**src/rtl/signed_mac_accumulator.sv**
```systemverilog
`timescale 1ns/1ps
// signed_mac_accumulator: sums num_terms signed products into a saturating
// ACC_W-bit accumulator, then holds the result until acc_ready.
//   clk, rst_n           : clock, async active-low reset
//   start, num_terms     : job request, sampled in IDLE
//   prod_in/valid/ready  : product input handshake
//   acc_out/valid/ready  : result output handshake
//   overflow             : sticky saturation flag for the current job
//   busy                 : high in ACCUM and DONE
module signed_mac_accumulator #(
  parameter int PROD_W = 64,
  parameter int ACC_W  = 72,
  parameter int CNT_W  = 16
) (
  input  logic              clk,
  input  logic              rst_n,
  input  logic              start,
  input  logic [CNT_W-1:0]  num_terms,
  input  logic [PROD_W-1:0] prod_in,
  input  logic              prod_valid,
  output logic              prod_ready,
  output logic [ACC_W-1:0]  acc_out,
  output logic              acc_valid,
  input  logic              acc_ready,
  output logic              overflow,
  output logic              busy
);

  typedef enum logic [1:0] {
    IDLE,
    ACCUM,
    DONE
  } state_t;

  localparam logic [ACC_W-1:0] ACC_MAX = {1'b0, {(ACC_W-1){1'b1}}};
  localparam logic [ACC_W-1:0] ACC_MIN = {1'b1, {(ACC_W-1){1'b0}}};

  state_t            state;
  state_t            state_nxt;
  logic [ACC_W-1:0]  acc;
  logic [CNT_W-1:0]  count;
  logic [CNT_W-1:0]  target;
  logic [ACC_W:0]    sum;
  logic              sat;
  logic [ACC_W-1:0]  sum_sat;
  logic              last_beat;

  // One guard bit: the add overflows exactly when the top two sum bits differ.
  always_comb begin
    sum     = {acc[ACC_W-1], acc} + {{(ACC_W+1-PROD_W){prod_in[PROD_W-1]}}, prod_in};
    sat     = sum[ACC_W] ^ sum[ACC_W-1];
    sum_sat = sum[ACC_W-1:0];
    if (sat) begin
      sum_sat = sum[ACC_W] ? ACC_MIN : ACC_MAX;
    end
  end

  assign last_beat = (count == target - 1'b1);

  always_comb begin
    state_nxt = state;
    case (state)
      IDLE: begin
        if (start) begin
          state_nxt = (num_terms == '0) ? DONE : ACCUM;
        end
      end
      ACCUM: begin
        if (prod_valid && last_beat) begin
          state_nxt = DONE;
        end
      end
      DONE: begin
        if (acc_ready) begin
          state_nxt = IDLE;
        end
      end
      default: state_nxt = IDLE;
    endcase
  end

  always_ff @(posedge clk or negedge rst_n) begin
    if (!rst_n) begin
      state    <= IDLE;
      acc      <= '0;
      count    <= '0;
      target   <= '0;
      overflow <= 1'b0;
    end else begin
      state <= state_nxt;
      case (state)
        IDLE: begin
          if (start) begin
            acc      <= '0;
            count    <= '0;
            target   <= num_terms;
            overflow <= 1'b0;
          end
        end
        ACCUM: begin
          if (prod_valid) begin
            acc   <= sum_sat;
            count <= count + 1'b1;
            if (sat) begin
              overflow <= 1'b1;
            end
          end
        end
        default: ;
      endcase
    end
  end

  assign prod_ready = (state == ACCUM);
  assign acc_valid  = (state == DONE);
  assign busy       = (state != IDLE);
  assign acc_out    = acc;

endmodule

```
**config.mk**
```make
export PLATFORM = asap7
export DESIGN_NAME = signed_mac_accumulator
export DESIGN_NICKNAME = d
export VERILOG_FILES = /design/src/rtl/signed_mac_accumulator.sv
export SDC_FILE = /design/constraint.sdc
export NUM_CORES = 1
export LEC_CHECK = 0
export ABC_AREA = 1
export CAP_MARGIN = 20
export CORE_MARGIN = 2
export CORE_UTILIZATION = 45
export CORNER = BC
export CTS_CLUSTER_DIAMETER = 50
export DETAILED_ROUTE_END_ITERATION = 8
export DONT_BUFFER_PORTS = 1
export SLEW_MARGIN = 40
export SYNTH_ARGS = -nofsm -noshare
export SYNTH_HDL_FRONTEND = slang
export SYNTH_SLANG_ARGS = --single-unit
export TNS_END_PERCENT = 100
```
**constraint.sdc**
```tcl
# times in ps, capacitances in fF
create_clock -name clk -period 820 [get_ports clk]
set_clock_uncertainty 10 [all_clocks]
set_input_delay 0 -clock clk [delete_from_list [all_inputs] [get_ports clk]]
set_output_delay 0 -clock clk [all_outputs]
set_load 1 [all_outputs]
```
# Word level (Yosys, flattened, before mapping)
# Cells that the tools add are included.
# totals
regBits,107
input_bits,85
out_inout_bits,76
wordCells,43
# classes
add_sub_neg,3
eq_ne,8
mux,17
bitwise,1
reduce_logical,9
# ops
operator,count
$mux W72,4
$pmux W72 S2,1
$add A72 B64 Y73,1
$mux W16,2
$pmux W16 S2,1
$add A16 B1 Y16 const B,1
$eq A16 B16 Y1,1
$logic_not A16 Y1,1
$sub A16 B1 Y16 const B,1
$mux W2,4
$ne A2 B1 Y1 const B,3
$pmux W2 S3,1
$reduce_and A3 Y1,2
$ne A2 B2 Y1 const B,2
$reduce_and A4 Y1,1
$reduce_bool A2 Y1,2
$mux W1,3
$eq A2 B1 Y1 const B,1
$eq A2 B2 Y1 const B,1
$logic_not A2 Y1,1
$pmux W1 S2,1
$reduce_and A2 Y1,1
$logic_and A1 B1 Y1,1
$xor A1 B1 Y1,1

# Logic depth before layout (Yosys ltp)
# Gate-level depths: netlist of run 1.
# depth
ltp_word,5
ltp_mapped,21
depth_no_buf,20

# Worst setup path after synthesis of run 1
# OpenSTA, ideal clock, no wires.
# synth_path
path_type,reg-to-reg
start,reg acc[10] (netlist: acc_out[10])
end,reg acc[12] (netlist: acc_out[12])
setup_time_ps,14.7
t_arrival_ps,413.5
required_ps,795.3
slack_ps,381.8
path_stages_with_launch,19
path_buffers,2
synth_period_minus_slack_ps,438.2
cell_sequence,DFFASRHQNx1 XNOR2x2 NAND2x1 OA21x2 INVx1 AOI21x1 AOI21x1 OAI21x1 AO21x1 AO21x1 AND3x1 FAx1 AND3x1 AO21x1 BUFx2 INVx1 BUFx2 OAI21x1 OA21x2
# synth_via
elab_chain_len,5
word_cells_on_any_way,6
cone_classes,1 x add/sub; 4 x mux; 1 x bitwise
# synth_rtl
item,line,rtl
"start, declared",40,logic [ACC_W-1:0] acc;
"start signal, assigned",102,acc <= sum_sat;
$add A72 B64 Y73 (*),50,"sum = {acc[ACC_W-1], acc} + {{(ACC_W+1-PROD_W){prod_in[PROD_W-1]}}, prod_in};"
$mux W72 or $xor A1 B1 Y1 (tied branches),"54, 51",
$mux W72 (*),53,if (sat) begin
$mux W72 (*),101,if (prod_valid) begin
$pmux W72 S2 (*),91,case (state)
# Mark *: on every way between the ends. The rest lies on a longest branch, timed or not. The select of a mux whose other input is x is not followed.
# A chain may end at the register's enable or synchronous reset.

# Worst setup path after layout of run 1
# layout_path
start,reg acc[17] (netlist: acc_out[17])
end,reg acc[45] (netlist: acc_out[45])
# The elaborated chain is that of the path after synthesis.

==> results of run 1 <==
## report_power, final
group	total [W]	internal, W	leakage (nW)	switching, W
clock network	0.000121	0.0000353	1.34	0.0000852
logic	0.00193	0.000910	110	0.00102
registers	0.000412	0.000320	13.2	0.0000922
total	0.00246	0.00127	125	0.00120
## logic make-up (layout without fill, tap and decap cells)
logic type | Yosys count | count (layout) | share of synthesized area
simple gates | 498 | 498 | 0.260
buf+inv | 295 | 643 | 0.0827
other cells | 1 | 107 | 0.000252
fa+ha+maj | 14 | 14 | 0.0114
xor+xnor | 99 | 99 | 0.0917
flops | 107 | 107 | 0.234
compound gates | 504 | 504 | 0.320
## metal layers
metal / up-vias / part of all wire / wire, um
M7: - / 0 / 0
M6: 0 / 0 / 0
M5: 0 / 0.048 / 227
M4: 137 / 0.093 / 446
M3: 656 / 0.51 / 2410
M2: 8035 / 0.35 / 1690
M1: 5683 / - / -
## worst max path at each step
stage	from	end	slack, ps	cells after the start
after CTS	acc_out[17]	acc_out[13]	239	22
after floorplan	acc_out[10]	acc_out[12]	382	18
after detailed placement	acc_out[10]	acc_out[36]	263	16
after global placement	acc_out[10]	acc_out[38]	269	16
after global routing	acc_out[17]	acc_out[45]	219	21
final	acc_out[17]	acc_out[45]	239	21
## flip-flops by register name (all words and copies together) (netlist names)
name / flops
acc_out: 72
state: 2
target: 16
overflow: 1
count: 16
## cell type report
type | count | area (um2)
Fill cell | 2185 | 169
Clock buffer | 9 | 0.919
Timing Repair Buffer | 362 | 27.9
Tap cell | 144 | 4.20
Sequential cell | 107 | 40.6
Tie cell | 107 | 4.68
Clock inverter | 7 | 1.81
Multi-Input combinational cell | 1115 | 119
Inverter | 265 | 11.9
## layout by cell type (no fill, tap or decap), types with 7 or more instances in the layout
cell,count
MAJx2,12
BUFx4,9
OR2x2,8
NAND3x1,7
DFFASRHQNx1,107
OAI21x1,105
AND3x1,29
NOR2x1,112
INVx1,249
XOR2x2,39
NAND2x2,8
AOI22x1,39
XNOR2x2,57
AOI21x1,135
OA21x2,46
NAND2x1,100
INVx2,13
TIEHIx1,107
BUFx2,351
AND2x2,220
AO21x1,158
## timing repair
action                     4_1_cts  5_1_grt
hold endpoints to repair       207        3
setup buffers                    0        0
hold buffers                   352        1
setup endpoints to repair        0        0
## metrics by stage
stage           util  instances  setup WS [ps]  power (W)
4_1_cts        0.550       2110            239    0.00244
3_3_place_gp   0.475       1742            269    0.00204
2_1_floorplan      -       1624            382    0.00187
3_5_place_dp   0.475       1742            263    0.00205
6_report       0.554       2116            239    0.00246
5_1_grt        0.554       2116            219    0.00256
## worst reg2reg max path: cells and delay by family (launching register included)
kind / cells / stage delay, ps
flops: 1 / 53
xor+xnor: 1 / 30
fa+ha+maj: 1 / 47
compound gates: 6 / 134
simple gates: 5 / 97
buf+inv: 8 / 198
==> qor.txt, run 1 <==
RSZ-0062 raised after global routing: false
Achievable clock frequency: 1720 MHz
# setup viols final: 0
Yosys cell types: 43
Synth warnings: 1
Cell area after layout: 211 um2
Iteration-0 DRC Markers: 271
Syn Std Cell Area: 174 um2
Gr busiest metal: M3
Clk slew on worst S/H paths: 28 ps
CP dominant cell by count: AO21x1
Final #Nets: 2,054
Syn Inst Count: 1,518
Via count: 14,500
Peak VDD IR: 0.00271 V
Maxcap violations: 0
Port buffer count: 0
Buf/Inv on CP: 8
Final max-slew violation count: 0
Post-synth ARST share: 1.00
Crit path time final: 581 ps
CP max-delay cell: DFFASRHQNx1
Max stage delay on crit path: 53 ps
HP Class: in -> reg
Final global-route overflow total: 0
Critical R2R Capture: acc_out[45]
CP Capture Type: flip-flop
Rel. slew slack: 0.506
IO Pins: 161
Worst slew pin tran: 158 ps
Drc violations: 0
First-pass GRT wire length: 7290 um
Global Route Usage Sum: 0.103
Htree depth: 3
Crit start category: flip-flop
Vias per cell: 6.86
Clock Latency Late Sink: 57 ps
Area of the core: 380 um2
Crit path max fanout: 22
Commonest cells in the netlist: 250 x INVx1, 220 x AND2x2, 158 x AO21x1, 135 x AOI21x1, 113 x NOR2x1
M4 Use GR: 0.0351
Cell family with most CP delay: buffers and inverters
Post-route ant nets: 0
Setup TNS Final: 0 ps
WP data required: 854 ps
P&R area growth vs syn: 21.3%
Hold path start: num_terms[12]
Status: finished, final reports clean
Worst R2R Setup Slack: 239 ps
Fraction of layout cells with a size suffix above 1: 0.404
Post-DP Area: 180 um2
Clk root buf: BUFx4
Final number of hold-violating endpoints: 0
Drt total wl: 4770 um
Die width: 23.6 um
Worst R2R Start: acc_out[17]
Placer Congestion: 0.585
Share of the synthesized area in the top cell type: 0.234
Vias in the first global route: 13,600
Area contributors post-synth: DFFASRHQNx1 23%, AND2x2 11%, AOI21x1 9.1%
WL per Instance: 2.25 um
M2 Use GR: 0.211
Worst hold stages: 7
Pwr dens: 11,700 nW/um2
P_leak: 125 nW
Diodes inserted: 0
Pin count of the biggest net entering global routing: 108
Tcrit/Tclk final: 0.709
Register area share after synthesis: 0.234
Synthesis-stage register bit count: 107
Clock buffer depth: 2
Hold Worst Slack: 4.73 ps
CTS tree: built
Post-DP HPWL: 3600 um
Most frequent cell after synthesis: INVx1
DRT Pass-1 Iters: 4
Ys flop type: DFFASRHQNx1
Clock sink total: 107
Dominant cell type by area after synthesis: DFFASRHQNx1
Die H: 23.6 um
Die ar.: 559 um2
Mapped Avg Cell Area: 0.114 um2
Num CTS Buffers: 9
Cell Rows: 72
CP Cell Sequence: XOR2x2, BUFx2, INVx1, NAND2x1, NOR2x1, AND2x2, INVx1, AOI21x1, OAI21x1, AO21x1, AO21x1, AND3x1, FAx1, AND3x1, AO21x1, INVx2, BUFx3, BUFx16f, BUFx16f, AOI21x1, BUFx2
Initial Util: 0.457
Hold Path End: target[12]
Global Route M3 Usage: 0.219
Arr. time, crit path: 616 ps
Worst Reg2Reg Path Length in Cells: 21
Worst Setup Path Type: reg -> reg
No activity file was read; power rests on OpenSTA's default activity.
==> inputs of run 2 (changes only) <==
--- a/config.mk
+++ b/config.mk
@@ -5,7 +5,7 @@
 export SDC_FILE = /design/constraint.sdc
 export NUM_CORES = 1
 export LEC_CHECK = 0
-export ABC_AREA = 1
+export ABC_AREA = 0
 export CAP_MARGIN = 20
 export CORE_MARGIN = 2
 export CORE_UTILIZATION = 45
==> constraint.sdc (replaced) <==
# times in ps, capacitances in fF
create_clock -name clk -period 550 [get_ports clk]
set_clock_uncertainty 10 [all_clocks]
set_input_delay 0 -clock clk [delete_from_list [all_inputs] [get_ports clk]]
set_output_delay 0 -clock clk [all_outputs]
set_load 1 [all_outputs]
==> qor.txt, run 2 <==
Status: finished, final reports clean
Commonest cells in the netlist: 217 x AO21x1, 192 x AND2x2, 118 x XNOR2x2, 110 x INVx1, 107 x DFFASRHQNx1
IO Pins: 161
Diodes inserted: 0
Dominant cell type by area after synthesis: DFFASRHQNx1
Final #Nets: 2,124
Mapped Avg Cell Area: 0.122 um2
Clk root buf: BUFx4
# setup viols final: 0
Synthesis-stage register bit count: 107
Worst slew pin tran: 133 ps
Clock buffer depth: 2
Final number of hold-violating endpoints: 0
Worst R2R Start: acc_out[20]
Psw: 0.00179 W
Pwr dens: 17,500 nW/um2
Post-DP Area: 194 um2
CTS tree: built
Via count: 17,200
Syn Std Cell Area: 189 um2
Area contributors post-synth: DFFASRHQNx1 21%, AO21x1 10%, XNOR2x2 10%
WL per Instance: 2.53 um
P_leak: 136 nW
HP Class: in -> reg
Post-synthesis compound-gate area fraction: 0.342
Max FFs per register: 72
Critical R2R Capture: acc_out[22]
WP data required: 585 ps
Cell Rows: 75
Worst R2R Setup Slack: 13 ps
Arr. time, crit path: 572 ps
Hold path start: prod_in[51]
Final global-route overflow total: 0
Crit path time final: 537 ps
Final max-slew violation count: 0
Most frequent cell after synthesis: AO21x1
Max stage delay on crit path: 57 ps
RSZ-0062 raised after global routing: false
Most frequent cells in the layout: 426 x BUFx2, 217 x AO21x1, 192 x AND2x2, 118 x XNOR2x2, 110 x INVx1
Xor/xnor cell area share of the yosys netlist: 0.118
Maxcap violations: 0
Fraction of layout cells with a size suffix above 1: 0.489
Syn Inst Count: 1,545
Tcrit/Tclk final: 0.976
Htree depth: 3
CP max-delay cell: FAx1
Num CTS Buffers: 9
Vias per cell: 7.86
Reg power frac: 0.181
Post-route ant nets: 0
Yosys cell types: 47
Pin count of the biggest net entering global routing: 108
Post-synth ARST share: 1.00
First-pass GRT wire length: 8160 um
Buf/Inv on CP: 3
Largest family of logic cells by synthesized area: compound AO/OA/AOI/OAI gates
Clock sink total: 107
Cell area after layout: 229 um2
Net Sw Frac: 0.448
Register area share after synthesis: 0.214
Drt total wl: 5550 um
Vias in the first global route: 15,000
Peak VDD IR: 0.00467 V
Initial Util: 0.458
CP Cell Sequence: INVx1, OA211x2, OA21x2, OR3x1, AO21x1, AOI22x1, AND4x1, OR4x1, AO21x1, AND2x2, FAx1, AO21x1, NAND2x2, BUFx6f, AO21x1, AOI22x1, BUFx2
Port buffer count: 0
Synth warnings: 1
Share of the synthesized area in the top cell type: 0.214
Cell family with most CP delay: compound AO/OA/AOI/OAI gates
Simple-gate share of the synthesized area: 0.244
Drc violations: 0
Worst hold stages: 7
Clk slew on worst S/H paths: 29 ps
CP dominant cell by count: AO21x1
DRT Pass-1 Iters: 4
Iteration-0 DRC Markers: 407
Die H: 24.5 um
Most common cell after layout, fill and taps aside: BUFx2
Pint: 0.00221 W
Setup TNS Final: 0 ps
Die ar.: 600 um2
Die width: 24.5 um
Post-synthesis adder-cell area fraction: 0.0174
Non-filler cells, final: 2,192
Hold Path End: acc_out[51]
Power consumption: 0.00400 W
Placed Cells: 1,744
Area of the core: 413 um2
CP Capture Type: flip-flop
Hold Worst Slack: 1.59 ps
Gate power share: 0.772
Fillers: 2,289
P&R area growth vs syn: 21.1%
Crit path max fanout: 33
Worst Setup Path Type: reg -> reg
Worst setup path start: acc_out[20]
Clock Latency Late Sink: 59 ps
Ys flop type: DFFASRHQNx1
Worst Reg2Reg Path Length in Cells: 17
Crit start category: flip-flop
Placer Congestion: 0.586
Global Route Usage Sum: 0.107
Post-DP HPWL: 4010 um
Clock Power Share: 0.046
Rel. slew slack: 0.584
Achievable clock frequency: 1860 MHz
## run 2: cell types whose count changed after synthesis, sizes merged, moves of 28 or more
cell	change
AND2	-28
AND3	+52
AO21	+60
AO221	+28
AOI21	-110
BUF	+41
INV	-130
NAND2	-58
NOR2	-77
OA211	+49
OAI21	-28
OR2	+31
OR3	+38
XNOR2	+65
## run 2: power by group through the flow
stage                     Clock, W  Combinational (W)  Sequential, W
after floorplan                  0            0.00233       0.000658
after global placement           0            0.00251       0.000727
after detailed placement         0            0.00252       0.000730
after CTS                 0.000189            0.00304       0.000723
after global routing      0.000197            0.00322       0.000738
final                     0.000186            0.00309       0.000725
## run 2: repair_timing
item	CTS	global route
hold buffers	353	75
setup buffers	0	2
endpoints found under the hold margin	214	76
endpoints found under the setup margin	0	28
## run 2: how the worst max path moves through the flow
stage                   to  slack [ps]  depth (start not counted)
2_1_floorplan  acc_out[21]          64                         18
3_3_place_gp   acc_out[34]          42                         17
3_5_place_dp   acc_out[33]          39                         17
4_1_cts        acc_out[33]          18                         18
5_1_grt        acc_out[36]           2                         18
6_report       acc_out[22]          13                         17
## run 2: kinds of logic after synthesis
logic type                 count (synthesis)
xor gates and xnor gates                 139
and+or+nand+nor                          508
AOI/OAI and AO/OA                        560
other                                      1
adders and majority gates                 24
buffers and inverters                    206
DFF                                      107
## run 2: area by class of cell
| class | instances | area, um2 | share of cell area |
|---|---|---|---|
| Clock buffer | 10 | 1.09 | 0.00477 |
| Clock inverter | 6 | 1.53 | 0.00668 |
| Inverter | 135 | 6.37 | 0.0278 |
| Multi-Input combinational cell | 1231 | 137 | 0.597 |
| Sequential cell | 107 | 40.6 | 0.177 |
| Tap cell | 150 | 4.37 | 0.0191 |
| Tie cell | 107 | 4.68 | 0.0204 |
| Timing Repair Buffer | 446 | 33.9 | 0.148 |
## run 2: per-stage QoR
step	setup WS [ps]	util
floorplan	63.6	-
global placement	42.3	0.470
detailed placement	38.6	0.470
CTS	18.0	0.539
global route	2.35	0.554
finish	13.3	0.554
## run 2: worst register-to-register path: stages, from the launching register on
cell         delay, ps
DFFASRHQNx1         57
INVx1               26
OA211x2             29
OA21x2              17
OR3x1               25
AO21x1              20
AOI22x1             13
AND4x1              33
OR4x1               22
AO21x1              15
AND2x2              16
FAx1                58
AO21x1              38
NAND2x2             29
BUFx6f              35
AO21x1              52
AOI22x1             12
BUFx2               17
## run 2: layer usage
layer  vias to the layer above  GRT usage  routed length [um]
M5                           0     0.0191                 155
M3                        1146      0.220                2730
M6                           0          0                   0
M1                        6394          -                   -
M7                           -          0                   0
M2                        9571      0.238                1980
M4                         110     0.0422                 687
==> inputs of run 3 (changes only) <==
--- a/config.mk
+++ b/config.mk
@@ -13,6 +13,7 @@
 export CTS_CLUSTER_DIAMETER = 50
 export DETAILED_ROUTE_END_ITERATION = 8
 export DONT_BUFFER_PORTS = 1
+export PLACE_DENSITY = 0.66
 export SLEW_MARGIN = 40
 export SYNTH_ARGS = -nofsm -noshare
 export SYNTH_HDL_FRONTEND = slang
==> constraint.sdc (replaced) <==
# times in ps, capacitances in fF
create_clock -name clk -period 690 [get_ports clk]
set_clock_uncertainty 10 [all_clocks]
set_input_delay 0 -clock clk [delete_from_list [all_inputs] [get_ports clk]]
set_output_delay 0 -clock clk [all_outputs]
set_load 1 [all_outputs]
==> qor.txt, run 3 (synthesis gave the netlist of run 2 again) <==
Vias in the first global route: 15,100
IO Pins: 161
Post-DP HPWL: 3850 um
Post-CTS setup buffers: 0
Clock Latency Late Sink: 57 ps
Die width: 24.5 um
P_leak: 135 nW
Placer Congestion: 0.592
Diodes inserted: 0
Hold Worst Slack: 2.82 ps
Cell Rows: 75
CTS tree: built
Cell area after layout: 228 um2
Non-filler cells, final: 2,188
Maxcap violations: 0
Achievable clock frequency: 1620 MHz
Setup TNS Final: 0 ps
Final max-slew violation count: 0
Placed Cells: 1,736
Num CTS Buffers: 9
DRT Pass-1 Iters: 4
Pwr dens: 13,900 nW/um2
Clk slew on worst S/H paths: 27 ps
Iteration-0 DRC Markers: 445
Crit path time final: 619 ps
RSZ-0062 raised after global routing: false
Crit path max fanout: 39
CP Capture Type: flip-flop
Worst Setup Path Type: reg -> reg
# setup viols final: 0
Worst slew pin tran: 186 ps
Vias per cell: 7.82
Global Route Usage Sum: 0.105
HP Class: in -> reg
Post-DP Area: 193 um2
Tcrit/Tclk final: 0.897
Fillers: 2,163
Final WS setup: 71.4 ps
Htree depth: 3
Drc violations: 0
Drt total wl: 5480 um
Port buffer count: 0
Post-route ant nets: 0
Fraction of layout cells with a size suffix above 1: 0.488
WP data required: 736 ps
Final #Nets: 2,121
Clock sink total: 107
Die H: 24.5 um
Clock buffer depth: 2
Most frequent cells in the layout: 431 x BUFx2, 217 x AO21x1, 192 x AND2x2, 118 x XNOR2x2, 110 x INVx1
Area of the core: 413 um2
Arr. time, crit path: 665 ps
Initial Util: 0.458
Final number of hold-violating endpoints: 0
Most common cell after layout, fill and taps aside: BUFx2
Clk root buf: BUFx4
WL per Instance: 2.51 um
P&R area growth vs syn: 20.6%
Cts hold-fix bufs: 351
Die ar.: 600 um2
Peak VDD IR: 0.00287 V
Status: finished, final reports clean
Rel. slew slack: 0.418
Max FFs per register: 72
Final global-route overflow total: 0
Via count: 17,100
DP Worst Slack: 121 ps
Crit start category: flip-flop
Pin count of the biggest net entering global routing: 108
First-pass GRT wire length: 8060 um
run 3: changes by cell type in the layout (fill, tap and decap cells not counted):
cell and change:
BUFx8 -1, BUFx2 +5, CKINVDCx8 -1, BUFx3 -4
BUFx6f -4, INVx5 +1
run 3: where the power goes:
part / leakage (nW) / total, W / internal [W] / switching, W
Sequential: 12.7 / 0.000579 / 0.000390 / 0.000189
Combinational: 121 / 0.00244 / 0.00131 / 0.00113
Clock: 1.24 / 0.000139 / 0.0000402 / 0.0000991
Total: 135 / 0.00316 / 0.00174 / 0.00142
run 3: routing by layer:
| layer | vias to the layer above | track usage | wire length (um) | share of wire |
|---|---|---|---|---|
| M1 | 6385 | - | - | - |
| M2 | 9502 | 0.226 | 1900 | 0.35 |
| M3 | 1099 | 0.220 | 2720 | 0.50 |
| M4 | 122 | 0.0455 | 682 | 0.12 |
| M5 | 2 | 0.0202 | 185 | 0.034 |
| M6 | 0 | 0 | 0 | 0 |
| M7 | - | 0 | 0 | 0 |
run 3: stage by stage:
stage / util / total power (W)
after floorplan: - / 0.00238
after global placement: 0.468 / 0.00255
after detailed placement: 0.468 / 0.00257
after CTS: 0.535 / 0.00311
after global routing: 0.552 / 0.00328
final: 0.552 / 0.00316
run 3: critical path, cell delays in order (launching register included):
cell	delay [ps]
DFFASRHQNx1	69
XNOR2x1	26
NAND2x1	8
OR4x1	29
AO21x2	24
AO21x1	20
AO31x2	17
AND4x1	21
OR4x1	34
AO21x1	18
AND2x2	16
FAx1	68
AO21x1	42
NAND2x2	55
BUFx3	54
AO21x1	23
BUFx2	15
AOI22x1	7
BUFx2	18
run 3: area by class of cell:
| class | count | area, um2 | share of cell area |
|---|---|---|---|
| clock inverters | 6 | 1.31 | 0.00575 |
| clock buffers | 9 | 0.919 | 0.00403 |
| repair buffers | 443 | 33.3 | 0.146 |
| flip-flops and latches | 107 | 40.6 | 0.178 |
| inverters | 135 | 6.37 | 0.0279 |
| well taps | 150 | 4.37 | 0.0192 |
| multi-input cells | 1231 | 137 | 0.599 |
| tie cells | 107 | 4.68 | 0.0205 |
run 3: path summary, 6_finish.rpt:
check                                 start          end  slack, ps  cells past startpoint
worst min register to register  acc_out[71]  acc_out[71]         29                      1
worst max-delay path             acc_out[3]   acc_out[0]         71                     18
min in group asynchronous             rst_n   target[10]          5                      7
worst max register to register   acc_out[3]   acc_out[0]         71                     18
worst min-delay path            prod_in[14]  acc_out[14]          3                      7
max in group asynchronous             rst_n  acc_out[35]        583                      8
